`src/rtl/md_pkg.sv`:
```
// Shared MD force-path types: per-particle force writebacks, local force
// payloads and network packets.
package md_pkg;

   localparam int unsigned NUM_CELLS         = 64;
   localparam int unsigned CELL_COORD_WIDTH  = 3;
   localparam int unsigned PARTICLE_ID_WIDTH = 16;
   localparam int unsigned FORCE_WIDTH       = 48;
   localparam int unsigned NODE_ID_WIDTH     = 6;

   typedef struct packed {
      logic [CELL_COORD_WIDTH-1:0]  cell_z;
      logic [CELL_COORD_WIDTH-1:0]  cell_y;
      logic [CELL_COORD_WIDTH-1:0]  cell_x;
      logic [PARTICLE_ID_WIDTH-1:0] particle_id;
      logic [FORCE_WIDTH-1:0]       force_val;
   } force_wb_t;

   typedef struct packed {
      logic [PARTICLE_ID_WIDTH-1:0] particle_id;
      logic [FORCE_WIDTH-1:0]       force_val;
   } force_data_t;

   typedef struct packed {
      logic [NODE_ID_WIDTH-1:0] dest_id;
      force_data_t              payload;
   } packet_t;

endpackage

```
`src/rtl/force_wb_packetizer.sv`:
```
// Buffers force writebacks, maps cell -> node and routes each head entry to the
// network or the local accumulator. Optional macro ZERO_FORCE_FILTER_EN drops zero forces.
module force_wb_packetizer
   import md_pkg::*;
#(
   parameter int unsigned              FIFO_DEPTH    = 8,
   parameter int unsigned              CELLS_PER_DIM = 4,
   parameter logic [NODE_ID_WIDTH-1:0] MY_NODE_ID    = '0
) (
   input  logic                                clk,
   input  logic                                rst_n,
   input  logic                                wb_valid,
   output logic                                wb_ready,
   input  logic [$bits(force_wb_t)-1:0]        wb_data,
   output logic                                net_valid,
   input  logic                                net_ready,
   output logic [$bits(packet_t)-1:0]          net_pkt,
   output logic                                loc_valid,
   input  logic                                loc_ready,
   output logic [$bits(force_data_t)-1:0]      loc_data,
   output logic [$clog2(FIFO_DEPTH):0]         occupancy,
   output logic                                err_oob
);

   localparam int unsigned PTR_W  = $clog2(FIFO_DEPTH);
   localparam int unsigned CNT_W  = PTR_W + 1;
   localparam int unsigned PKT_W  = $bits(packet_t);
   localparam int unsigned DATA_W = $bits(force_data_t);

   force_wb_t                wb;
   packet_t                  wb_pkt;
   packet_t                  head_n;
   packet_t                  mem [FIFO_DEPTH];
   logic [PTR_W-1:0]         wr_ptr_q, rd_ptr_q, wr_ptr_n, rd_ptr_n;
   logic [CNT_W-1:0]         cnt_q, cnt_n, cnt_after_pop;
   logic                     oob, drop, accept, push, pop;
   logic                     head_valid, head_local;

   assign wb        = force_wb_t'(wb_data);
   assign occupancy = cnt_q;

   // Cell -> node mapping, range check and FIFO bookkeeping for this cycle
   always_comb begin
      wb_pkt                     = '0;
      wb_pkt.dest_id             = NODE_ID_WIDTH'(32'(wb.cell_z) * CELLS_PER_DIM * CELLS_PER_DIM
                                                  + 32'(wb.cell_y) * CELLS_PER_DIM
                                                  + 32'(wb.cell_x));
      wb_pkt.payload.particle_id = wb.particle_id;
      wb_pkt.payload.force_val   = wb.force_val;

      oob = (32'(wb.cell_x) >= CELLS_PER_DIM) ||
            (32'(wb.cell_y) >= CELLS_PER_DIM) ||
            (32'(wb.cell_z) >= CELLS_PER_DIM);
`ifdef ZERO_FORCE_FILTER_EN
      drop = oob || (wb.force_val == '0);
`else
      drop = oob;
`endif
      accept = wb_valid && wb_ready;
      push   = accept && !drop;
      pop    = (net_valid && net_ready) || (loc_valid && loc_ready);

      cnt_after_pop = cnt_q - CNT_W'(pop);
      cnt_n         = cnt_after_pop + CNT_W'(push);
      rd_ptr_n      = rd_ptr_q + PTR_W'(pop);
      wr_ptr_n      = wr_ptr_q + PTR_W'(push);

      // When nothing older remains, the incoming entry becomes the head directly
      head_n     = (cnt_after_pop == '0) ? wb_pkt : mem[rd_ptr_n];
      head_valid = (cnt_n != '0);
      head_local = (head_n.dest_id == MY_NODE_ID);
   end

   always_ff @(posedge clk) begin
      if (push) mem[wr_ptr_q] <= wb_pkt;
   end

   // Pointers, count and registered output stage
   always_ff @(posedge clk or negedge rst_n) begin
      if (!rst_n) begin
         wr_ptr_q  <= '0;
         rd_ptr_q  <= '0;
         cnt_q     <= '0;
         wb_ready  <= 1'b1;
         net_valid <= 1'b0;
         net_pkt   <= '0;
         loc_valid <= 1'b0;
         loc_data  <= '0;
         err_oob   <= 1'b0;
      end else begin
         wr_ptr_q  <= wr_ptr_n;
         rd_ptr_q  <= rd_ptr_n;
         cnt_q     <= cnt_n;
         wb_ready  <= (cnt_n != CNT_W'(FIFO_DEPTH));
         net_valid <= head_valid && !head_local;
         net_pkt   <= (head_valid && !head_local) ? PKT_W'(head_n) : '0;
         loc_valid <= head_valid && head_local;
         loc_data  <= (head_valid && head_local) ? DATA_W'(head_n.payload) : '0;
         err_oob   <= accept && oob;
      end
   end

endmodule

```
`config.mk`:
```
export PLATFORM = asap7
export DESIGN_NAME = force_wb_packetizer
export DESIGN_NICKNAME = d
export VERILOG_FILES = /design/src/rtl/md_pkg.sv /design/src/rtl/force_wb_packetizer.sv
export SDC_FILE = /design/constraint.sdc
export NUM_CORES = 1
export LEC_CHECK = 0
export ABC_AREA = 1
export BUFFER_PORTS_ARGS = -buffer_cell BUFx2_ASAP7_75t_R
export CORE_UTILIZATION = 45
export CORNER = TC
export CTS_BUF_LIST = BUFx8_ASAP7_75t_R
export DETAILED_ROUTE_END_ITERATION = 16
export SYNTH_ARGS = -nofsm -noshare
export SYNTH_HDL_FRONTEND = slang
export SYNTH_SLANG_ARGS = --single-unit
```
`constraint.sdc`:
```
# times in ps, capacitances in fF
create_clock -name clk -period 560 [get_ports clk]
set_input_delay 56 -clock clk [delete_from_list [all_inputs] [get_ports clk]]
set_output_delay 56 -clock clk [all_outputs]
set_load 0.5 [all_outputs]
```
==> results.py, run 1 <==
metrics = {
    "yosys": {
        "ys_ff_latch": 708,
        "synthFlopType": "DFFHQNx1",
        "netlist_instances": 3601,
        "ys_types": 36,
        "synth_area_leader_cell": "DFFHQNx1",
        "netlist.area_leader.share_pct": 34.18,
        "ys_seq_area_share_pct": 45.93,
        "ys_warn_count": 1,
        "syn_area_um2": 477.7,
        "synth_area_leaders": "DFFHQNx1 (34%), DFFASRHQNx1 (12%), AO21x1 (9.6%)",
        "synth-async-reset-ratio_pct": 20.90,
        "syn_avg_cell_area_um2": 0.1327,
    },
    "clock_tree": {
        "cts_tree": "done",
        "cts_buffers": 87,
        "insertion_delay_ps": 95,
        "clock-sinks": 708,
        "h-tree-depth": 3,
        "postCtsResizedCells": 0,
        "clock_path_buffers": 3,
        "cts-root-buf": "BUFx8",
        "clkSlewWorstSetupHoldPaths_ps": 16,
    },
    "power_and_ir_drop": {
        "p_switching_mw": 2.941,
        "p_leak_nw": 417.8,
        "ir_drop_v": 0.006299,
        "intPower_mw": 5.251,
        "p_per_area_nw_per_um2": 15790,
        "p_comb_share_pct": 47.5,
        "netSwitchingFraction_pct": 35.90,
        "clkPwrFrac_pct": 14.3,
        "seq_power_share_pct": 38.3,
    },
    "status": {
        "status": "complete, but fails checks",
        "violations": "max-slew violations, negative setup slack",
    },
    "global_routing": {
        "grt_max_degree": 174,
        "grt_pass1_vias": 27940,
        "grt-ovfl-total": 0,
        "grt_pass1_wl_mm": 15.41,
        "grt_usage_pct": 10.06,
    },
    "final_layout": {
        "drive_above_1_share_pct": 24.43,
        "num_antenna_cells": 0,
        "final_nets": 3960,
        "utilization_pct": 49.25,
        "layoutNonFillerInstCount": 4251,
        "multi_input_area_um2": 219.9,
        "synthToLayoutAreaGrowth_pct": 8.579,
        "design_area_um2": 518.7,
        "seqCellArea_um2": 219.4,
        "fillCellCount": 5632,
    },
    "setup_path": {
        "crit_start": "rd_ptr_q[0]",
        "crit_type": "reg -> reg",
        "r2r-start": "rd_ptr_q[0]",
        "critical_path_required_ps": 631,
        "critPathMaxFanout": 173,
        "start_kind": "flip-flop",
        "crit_path_end_kind": "flip-flop",
        "arrival_ps": 644,
    },
    "placement": {
        "io_buffers": 219,
        "dp_hpwl_mm": 5.930,
        "placed_area_um2": 493.1,
        "gp_congestion": 0.5380,
        "dpl.cell_count": 4022,
    },
    "detailed_routing": {
        "dr_wl_m3_mm": 4.943,
        "drc": 0,
        "drt-initial-drc-count": 504,
        "drt-pass1-iter-count": 5,
        "drt-total-wl_mm": 10.06,
        "post_drt_wl_per_cell_um": 2.367,
        "via_count": 30510,
        "ant_nets": 0,
        "wl_m4_um": 633,
        "viasPerCell": 7.177,
        "m2_length_mm": 4.219,
    },
    "timing": {
        "skew_ps": 6.564,
        "rsz0062_at_grt": "no",
        "tightest_slew_ps": 430.6,
        "hold_ws_ps": 12.31,
        "fmax_mhz": 1744,
        "fin_crit_sh_pct": 102.4,
        "hold_viol": 0,
        "finalWorstSetupSlack_ps": -13.28,
        "finalSetupViolCount": 14,
        "slew_viol_final": 61,
        "relSlewSlack_pct": -34.55,
        "fin_crit_ps": 573.3,
    },
    "die": {
        "die_w_um": 34.58,
        "die-area_um2": 1196,
        "initial_core_util_pct": 45.36,
        "core_area_um2": 1053,
        "rows": 120,
        "die_y_um": 34.58,
        "ios": 220,
    },
    "run": {
        "cap_violations": 0,
    },
    "worst_hold_path": {
        "hold_start": "wb_data[72]",
        "min-delay-path-class": "in -> reg",
    },
}
==> worst max-delay path, cell delays in order, from the launching register on <==
cell and delay (ps):
DFFASRHQNx1 84, INVx1 31, OAI21x1 35, NAND2x2 59
BUFx24 55, OA211x2 73, NOR2x1 14, AOI21x1 19
AOI21x1 22, NOR3x1 16
==> synth_stat cells (12+ instances only) <==
master	n
AND2x2	77
AND3x1	14
AO21x1	522
AOI21x1	226
BUFx2	285
BUFx3	15
DFFASRHQNx1	148
DFFHQNx1	560
INVx1	315
NAND2x1	388
NOR2x1	451
NOR2x2	19
NOR3x1	65
OA211x2	128
OA21x2	244
OAI21x1	21
OR3x1	71
XOR2x2	12
==> area by class of cell <==
cell class	count	area share, %
Clock buffer	101	3.407
Clock inverter	57	0.5284
Inverter	320	2.727
Multi-Input combinational cell	2256	42.39
Sequential cell	708	42.30
Tap cell	301	1.692
Tie cell	148	1.248
Timing Repair Buffer	360	5.712
==> routing by layer <==
metal / global-route usage, % / part of all wire [%] / vias up
M2: 24.10 / 42 / 17070
M5: 2.155 / 2.7 / 0
M7: 0 / 0 / -
M1: - / - / 12070
M4: 1.893 / 6.3 / 249
M3: 20.83 / 49 / 1116
M6: 0 / 0 / 0
==> path summary, 6_finish.rpt <==
kind                                end  slack [ps]  cells past startpoint
max                        loc_data[43]         -13                      9
max in group asynchronous   net_pkt[68]         436                      4
min in group asynchronous   net_pkt[65]          14                      3
min reg2reg                   mem[5][4]          65                      2
max reg2reg                loc_data[43]         -13                      9
min                             err_oob          12                      3
==> logic make-up after synthesis <==
family                     share of synthesized area, %
AOI/OAI and AO/OA                                 24.06
xor gates and xnor gates                         0.4731
adders and majority gates                       0.04273
buffers and inverters                             8.039
DFF                                               45.93
other                                          0.009156
and+or+nand+nor                                   21.45
==> flip-flops by register name, indices dropped and copies added (netlist names), 3 cells and up <==
name / cells
wr_ptr_q: 3
occupancy: 4
loc_data: 64
mem: 560
net_pkt: 70
rd_ptr_q: 3
==> stage by stage <==
stage / setup TNS (ps) / power (mW) / setup slack [ps]
after floorplan: 0 / 6.581 / 146.1
after global placement: 0 / 7.052 / 69.27
after detailed placement: 0 / 7.063 / 63.84
after CTS: 0 / 8.225 / 72.76
after global routing: 0 / 8.518 / 42.15
final: -102.7 / 8.192 / -13.28
==> placed cells by master (no fill, tap or decap) <==
master	netlist	final
OAI21x1	21	21
OR2x2	1	1
OA211x2	128	128
NOR2x1	451	451
OA21x2	244	244
INVx5	0	1
OR3x1	71	71
INVx2	3	8
AOI211x1	3	3
BUFx6f	3	28
NAND2x1	388	388
DFFASRHQNx1	148	148
INVx1	315	361
INVx4	0	1
FAx1	1	1
BUFx24	0	1
TIEHIx1	1	148
DFFHQNx1	560	560
NAND3x1	4	4
AO21x1	522	522
BUFx8	0	101
NAND2x2	4	4
BUFx10	0	3
AOI21x1	226	226
AO21x2	1	1
NOR2x2	19	19
NOR3x1	65	65
NAND3x2	1	1
AND3x1	14	14
XNOR2x1	1	1
XNOR2x2	1	1
INVx3	2	6
AND2x2	77	77
BUFx2	285	289
XOR2x2	12	12
BUFx3	15	38
BUFx4	2	1
OR4x1	1	1
==> power by group through the flow <==
| stage | clock (mW) | combinational (mW) | sequential, mW |
|---|---|---|---|
| after floorplan | 0 | 3.44 | 3.14 |
| after global placement | 0 | 3.87 | 3.19 |
| after detailed placement | 0 | 3.88 | 3.18 |
| after CTS | 1.18 | 3.90 | 3.14 |
| after global routing | 1.24 | 4.11 | 3.17 |
| final | 1.17 | 3.89 | 3.14 |
==> repair_timing <==
action | in CTS | in global routing
setup buffers | 0 | 0
hold buffers | 71 | 0
hold endpoints to repair | 527 | 0
setup endpoints to repair | 0 | 0
Note: power is estimated with default switching activity, not from simulation.
==> run 2, diff against run 1 <==
clock period = 595 ps   (was 560 ps; I/O delays follow)
==> run 2 against run 1 <==
  * The run now ends clean
  * Flip-flop and latch count is the same
  * Power shrank 5.7%
  * Register-to-register slack gained 99 ps
  * Largest cell class unchanged
==> results.py, run 2 (synthesized netlist as in run 1, its figures left out) <==
metrics = {
    "final_layout": {
        "fillCellCount": 5694,
        "layoutNonFillerInstCount": 4255,
        "largestRegisters": "mem: 560 flops, net_pkt: 70 flops, loc_data: 64 flops",
        "largest_reg_flops": 560,
        "num_antenna_cells": 0,
        "synthToLayoutAreaGrowth_pct": 8.802,
        "final_nets": 3964,
        "design_area_um2": 519.8,
        "layout_commonest_cell": "DFFHQNx1",
        "largest-register": "mem",
        "final_cell_mix": "DFFHQNx1 (560), AO21x1 (522), NOR2x1 (451), NAND2x1 (388), INVx1 (358)",
        "drive_above_1_share_pct": 24.58,
    },
    "die": {
        "core_area_um2": 1053,
        "die_y_um": 34.58,
        "die-area_um2": 1196,
        "ios": 220,
        "initial_core_util_pct": 45.36,
        "rows": 120,
        "die_w_um": 34.58,
    },
    "timing": {
        "relSlewSlack_pct": 16.02,
        "skew_ps": 7.147,
        "fmax_mhz": 1962,
        "fin_crit_sh_pct": 85.65,
        "slew_viol_final": 0,
        "fin_crit_ps": 509.6,
        "tightest_slew_ps": 268.7,
        "rsz0062_at_grt": "no",
        "hold_viol": 0,
        "fin_tns_setup_ps": 0,
        "finalSetupViolCount": 0,
    },
    "setup_path": {
        "crit_path_end_kind": "flip-flop",
        "rr_worst_depth": 11,
        "start_kind": "flip-flop",
        "critPathMaxFanout": 98,
        "worstPathCellList": "INVx3, NAND2x2, NAND3x2, NAND2x2, BUFx10, NAND2x1, OA211x2, NOR2x1, AOI21x1, AOI21x1, NOR3x1",
        "crit_slowest_cell": "DFFASRHQNx1",
        "reg2reg_to": "loc_data[32]",
        "critPathCapture": "loc_data[32]",
        "critical_path_required_ps": 661,
        "crit_start": "loc_valid",
        "reg2reg_slack_ps": 85,
        "arrival_ps": 576,
        "r2r-start": "loc_valid",
        "crit_type": "reg -> reg",
        "cp_slowest_stage_delay_ps": 70,
    },
    "global_routing": {
        "grt_pass1_vias": 28050,
        "grt_max_degree": 132,
        "grt_pass1_wl_mm": 15.44,
        "grt-ovfl-total": 0,
        "grt_usage_pct": 10.06,
    },
    "power_and_ir_drop": {
        "ir_drop_v": 0.006322,
        "p_per_area_nw_per_um2": 14860,
        "power_mw": 7.725,
        "p_leak_nw": 420.6,
    },
    "detailed_routing": {
        "m2_length_mm": 4.324,
        "dr_wl_m3_mm": 4.882,
        "viasPerCell": 7.201,
        "drt-pass1-iter-count": 4,
        "wl_m4_um": 563,
        "post_drt_wl_per_cell_um": 2.371,
        "ant_nets": 0,
        "via_count": 30640,
        "drt-initial-drc-count": 618,
        "drt-total-wl_mm": 10.09,
        "drc": 0,
    },
    "placement": {
        "io_buffers": 219,
        "gp_congestion": 0.5439,
        "dpl.cell_count": 4027,
        "placed_area_um2": 493.7,
        "dp_hpwl_mm": 5.967,
    },
    "clock_tree": {
        "cts-root-buf": "BUFx8",
        "clkSlewWorstSetupHoldPaths_ps": 14,
        "cts_setup_buffers": 0,
        "clock_path_buffers": 3,
        "h-tree-depth": 3,
        "insertion_delay_ps": 96,
        "cts_buffers": 88,
        "clock-sinks": 708,
        "cts_tree": "done",
    },
    "run": {
        "cap_violations": 0,
    },
    "status": {
        "status": "completed",
    },
    "worst_hold_path": {
        "min-delay-path-class": "in -> async",
    },
}
-- run 2: worst min path at each step --
stage	endpoint	slack [ps]	startpoint	cells past startpoint
finish	net_pkt[53]	10	rst_n	2
global placement	mem[1][42]	65	mem[1][42]	2
global route	err_oob	4	wb_data[72]	3
CTS	err_oob	3	wb_data[72]	3
detailed placement	mem[1][30]	65	mem[1][30]	2
floorplan	wb_ready	33	rst_n	0
-- run 2: cell type report --
cell class	count	area, um^2	share of cell area (%)
clock buffer	105	18.37	3.534
clock inverter	54	2.639	0.5077
inverter	320	14.14	2.721
multi-input combinational	2256	219.9	42.30
sequential	708	219.4	42.21
tap	301	8.777	1.689
tie	148	6.474	1.245
timing repair buffer	363	30.09	5.790
-- run 2: metal layers --
metal	up-vias	share of wire, %	track usage, %
M7	-	0	0
M4	281	5.6	1.967
M5	0	3.2	2.185
M6	0	0	0
M1	12080	-	-
M3	1089	48	20.52
M2	17190	43	24.39
-- run 2: stage by stage --
stage,worst slack [ps],hold WS (ps),util (%)
2_1_floorplan,181.1,32.83,-
6_report,85.37,9.723,49.35
4_1_cts,93.45,3.430,49.35
3_5_place_dp,95.84,64.99,46.88
3_3_place_gp,97.30,64.85,46.88
5_1_grt,62.09,4.174,49.35
-- run 2: repair_timing --
action | 4_1_cts | 5_1_grt
hold buffers | 69 | 0
gates resized for setup | 0 | 0
endpoints found under the hold margin | 539 | 0
-- run 2: report_power, final --
group          total [mW]  switching (mW)  internal (mW)
clock network        1.12           0.512          0.612
logic                3.65            1.83           1.81
registers            2.95           0.420           2.53
total                7.73            2.76           4.96
-- run 2: worst max-delay path: cells and delay by family (launching register included) --
family	cells	cell delay, ps
flops	1	70
buf+inv	2	77
simple gates	6	194
compound gates	3	73
==> run 3, diff against run 2 <==
ABC_AREA = unset   (was 1)
PLACE_DENSITY = 0.66   (was unset)
clock period = 443 ps   (was 595 ps; I/O delays follow)
==> run 3 against run 2 <==
  * Critical path depth stayed put
  * Sequential share of layout area shrank 0.38 points
  * Final cell count is 1.4% higher
  * Clock-buffer cell count up 4
  * First-iteration DRC count increased by 39%
  * Core utilization increased by 1.1 points
  * Worst hold slack lost 0.44 ps
  * Clock power grew 37%
  * Maximum frequency grew 17%
  * Via count up 8.1%
  * Cell area is 0.91% higher
  * Critical path type unchanged
  * Largest cell class is now flip-flops and latches
  * Highest routed layer unchanged
==> results.py, run 3 <==
metrics = {
    "clock_tree": {
        "cts-root-buf": "BUFx8",
        "clock-sinks": 708,
        "insertion_delay_ps": 94,
        "h-tree-depth": 3,
        "clock_path_buffers": 3,
        "clkSlewWorstSetupHoldPaths_ps": 15,
        "cts_buffers": 85,
        "cts_tree": "done",
        "cts_setup_buffers": 0,
    },
    "power_and_ir_drop": {
        "seq_power_share_pct": 34.6,
        "clkPwrFrac_pct": 14.4,
        "p_per_area_nw_per_um2": 20220,
        "p_switching_mw": 3.556,
        "p_comb_share_pct": 51.0,
        "netSwitchingFraction_pct": 33.54,
        "ir_drop_v": 0.006032,
        "p_leak_nw": 451.0,
        "intPower_mw": 7.046,
    },
    "setup_path": {
        "cp_slowest_stage_delay_ps": 62,
        "crit_slowest_cell": "DFFASRHQNx1",
        "r2r-start": "net_valid",
        "start_kind": "flip-flop",
        "worstPathCellList": "INVx3, AO22x1, BUFx6f, AO21x1, AND2x2, BUFx3, BUFx3, OA211x2, OA33x2, OA211x2, OA21x2",
        "critPathMaxFanout": 30,
        "critical_path_required_ps": 528,
        "arrival_ps": 521,
        "path_buf_inv": 4,
        "crit_type": "reg -> reg",
        "crit_path_end_kind": "flip-flop",
        "crit_start": "net_valid",
        "path_delay_family": "compound AO/OA/AOI/OAI gates",
    },
    "timing": {
        "hold_viol": 0,
        "hold_ws_ps": 9.278,
        "relSlewSlack_pct": 54.88,
        "fin_crit_ps": 436.0,
        "tightest_slew_ps": 144.4,
        "fin_tns_setup_ps": 0,
        "slew_viol_final": 0,
        "finalSetupViolCount": 0,
        "fmax_mhz": 2294,
        "skew_ps": 7.202,
        "fin_crit_sh_pct": 98.42,
        "rsz0062_at_grt": "no",
    },
    "final_layout": {
        "drive_above_1_share_pct": 40.04,
        "multi_input_area_um2": 207.5,
        "largestRegisters": "mem: 560 flops, net_pkt: 70 flops, loc_data: 64 flops",
        "final_cell_mix": "DFFHQNx1 (560), NAND2x1 (490), INVx1 (457), BUFx2 (365), AO21x1 (343)",
        "final_nets": 4028,
        "seqCellArea_um2": 219.4,
        "largest_reg_flops": 560,
        "largest-register": "mem",
        "synthToLayoutAreaGrowth_pct": 11.03,
        "layout_commonest_cell": "DFFHQNx1",
        "num_antenna_cells": 0,
        "fillCellCount": 5474,
    },
    "yosys": {
        "ys_types": 45,
        "netlist_instances": 3584,
        "ys_seq_area_share_pct": 46.45,
        "syn_area_um2": 472.4,
        "synth-async-reset-ratio_pct": 20.90,
        "syn_avg_cell_area_um2": 0.1318,
        "synth_common_cells": "DFFHQNx1 (560), NAND2x1 (490), INVx1 (421), AO21x1 (343), OA211x2 (327)",
        "netlist.area_leader.share_pct": 34.57,
        "ys_ff_latch": 708,
        "synth_area_leaders": "DFFHQNx1 (35%), DFFASRHQNx1 (12%), NAND2x1 (9.1%)",
        "synthFlopType": "DFFHQNx1",
        "post-synth-top-count-cell": "DFFHQNx1",
        "synth_area_leader_cell": "DFFHQNx1",
        "ys_warn_count": 1,
    },
    "detailed_routing": {
        "viasPerCell": 7.677,
        "drc": 0,
        "drt-total-wl_mm": 11.16,
        "drt-initial-drc-count": 858,
        "post_drt_wl_per_cell_um": 2.585,
        "drt-pass1-iter-count": 5,
        "via_count": 33130,
        "ant_nets": 0,
    },
    "die": {
        "die_w_um": 34.40,
        "die_y_um": 34.40,
        "ios": 220,
        "rows": 119,
        "initial_core_util_pct": 45.45,
        "die-area_um2": 1183,
        "core_area_um2": 1039,
    },
    "global_routing": {
        "grt_pass1_wl_mm": 16.61,
        "grt-ovfl-total": 0,
        "grt_max_degree": 93,
        "grt_pass1_vias": 29070,
        "grt_usage_pct": 11.03,
    },
    "placement": {
        "dp_hpwl_mm": 6.573,
        "io_buffers": 219,
        "gp_congestion": 0.5725,
    },
    "worst_hold_path": {
        "min-delay-path-class": "in -> async",
    },
    "run": {
        "cap_violations": 0,
    },
    "status": {
        "status": "completed",
    },
}
[run 3: cell types whose count changed in the layout (fill, tap and decap cells not counted), sizes merged, moves of 19 or more]
cell / delta
INV: +98
OA33: +64
BUF: +123
AOI21: -226
NOR2: -319
NAND2: +98
AND2: +132
NOR3: -64
AND3: +69
AO21: -180
OAI21: -19
OA211: +199
OR3: -49
OA21: +58
[run 3: power groups by stage]
stage | clock network, mW | logic [mW] | registers [mW]
3_3_place_gp | 0 | 5.32 | 3.73
6_report | 1.53 | 5.40 | 3.67
2_1_floorplan | 0 | 4.61 | 3.66
5_1_grt | 1.61 | 5.62 | 3.71
4_1_cts | 1.54 | 5.39 | 3.67
3_5_place_dp | 0 | 5.34 | 3.73
[run 3: cells by family (layout without fill, tap and decap cells)]
logic type               Yosys count  in the layout  share of synthesized area [%]
AO/OA/AOI/OAI                   1078           1078                          24.39
XOR/XNOR                          13             13                         0.4445
adder cells (fa/ha/maj)            4              4                         0.1266
buffers and inverters            776           1063                          9.612
flip-flops                       708            708                          46.45
other                              1            148                       0.009260
AND/OR/NAND/NOR                 1004           1004                          18.97
[run 3: final timing paths]
check / end / slack (ps) / cells past startpoint
worst max-delay path: net_pkt[40] / 7 / 11
worst min-delay path: err_oob / 9 / 4
worst max register to register: net_pkt[40] / 7 / 11
worst min register to register: mem[5][68] / 66 / 2
max in group asynchronous: wb_ready / 349 / 4
min in group clk: mem[6][24] / 11 / 3
[run 3: area by class of cell]
class,count,share of cell area (%)
sequential,708,41.83
multi-input combinational,2099,39.57
timing repair buffer,482,8.051
clock buffer,109,3.636
inverter,425,3.583
tap,298,1.657
tie,148,1.234
clock inverter,47,0.4392
[run 3: worst reg2reg max path, stage by stage, from the launching register on]
cell         delay, ps
DFFASRHQNx1         62
INVx3               16
AO22x1              31
BUFx6f              30
AO21x1              39
AND2x2              29
BUFx3               38
BUFx3               47
OA211x2             40
OA33x2              39
OA211x2             38
OA21x2              20
[run 3: layer usage]
| metal | track usage [%] | vias up | wire length [um] |
|---|---|---|---|
| M1 | - | 12460 | - |
| M2 | 26.45 | 18460 | 4340 |
| M3 | 22.65 | 1910 | 5437 |
| M4 | 2.202 | 303 | 1057 |
| M5 | 2.503 | 0 | 324 |
| M6 | 0 | 0 | 0 |
| M7 | 0 | - | 0 |
[run 3: stage by stage]
| stage | util (%) | std cells | cell area, um^2 | worst slack, ps | total power, mW |
|---|---|---|---|---|---|
| final | 50.47 | 4316 | 524.5 | 6.989 | 10.60 |
| after global routing | 50.47 | 4316 | 524.5 | 0.6265 | 10.94 |
| after CTS | 50.46 | 4316 | 524.4 | 11.54 | 10.60 |
| after detailed placement | 47.37 | 4013 | 492.3 | 15.01 | 9.070 |
| after global placement | 47.37 | 4013 | 492.3 | 16.47 | 9.052 |
| after floorplan | - | 3731 | 478.8 | 31.66 | 8.275 |
[run 3: repair_timing]
action | 4_1_cts | 5_1_grt
hold buffers | 147 | 0
endpoints found under the setup margin | 0 | 17
gates resized for setup | 0 | 2
hold endpoints to repair | 553 | 0
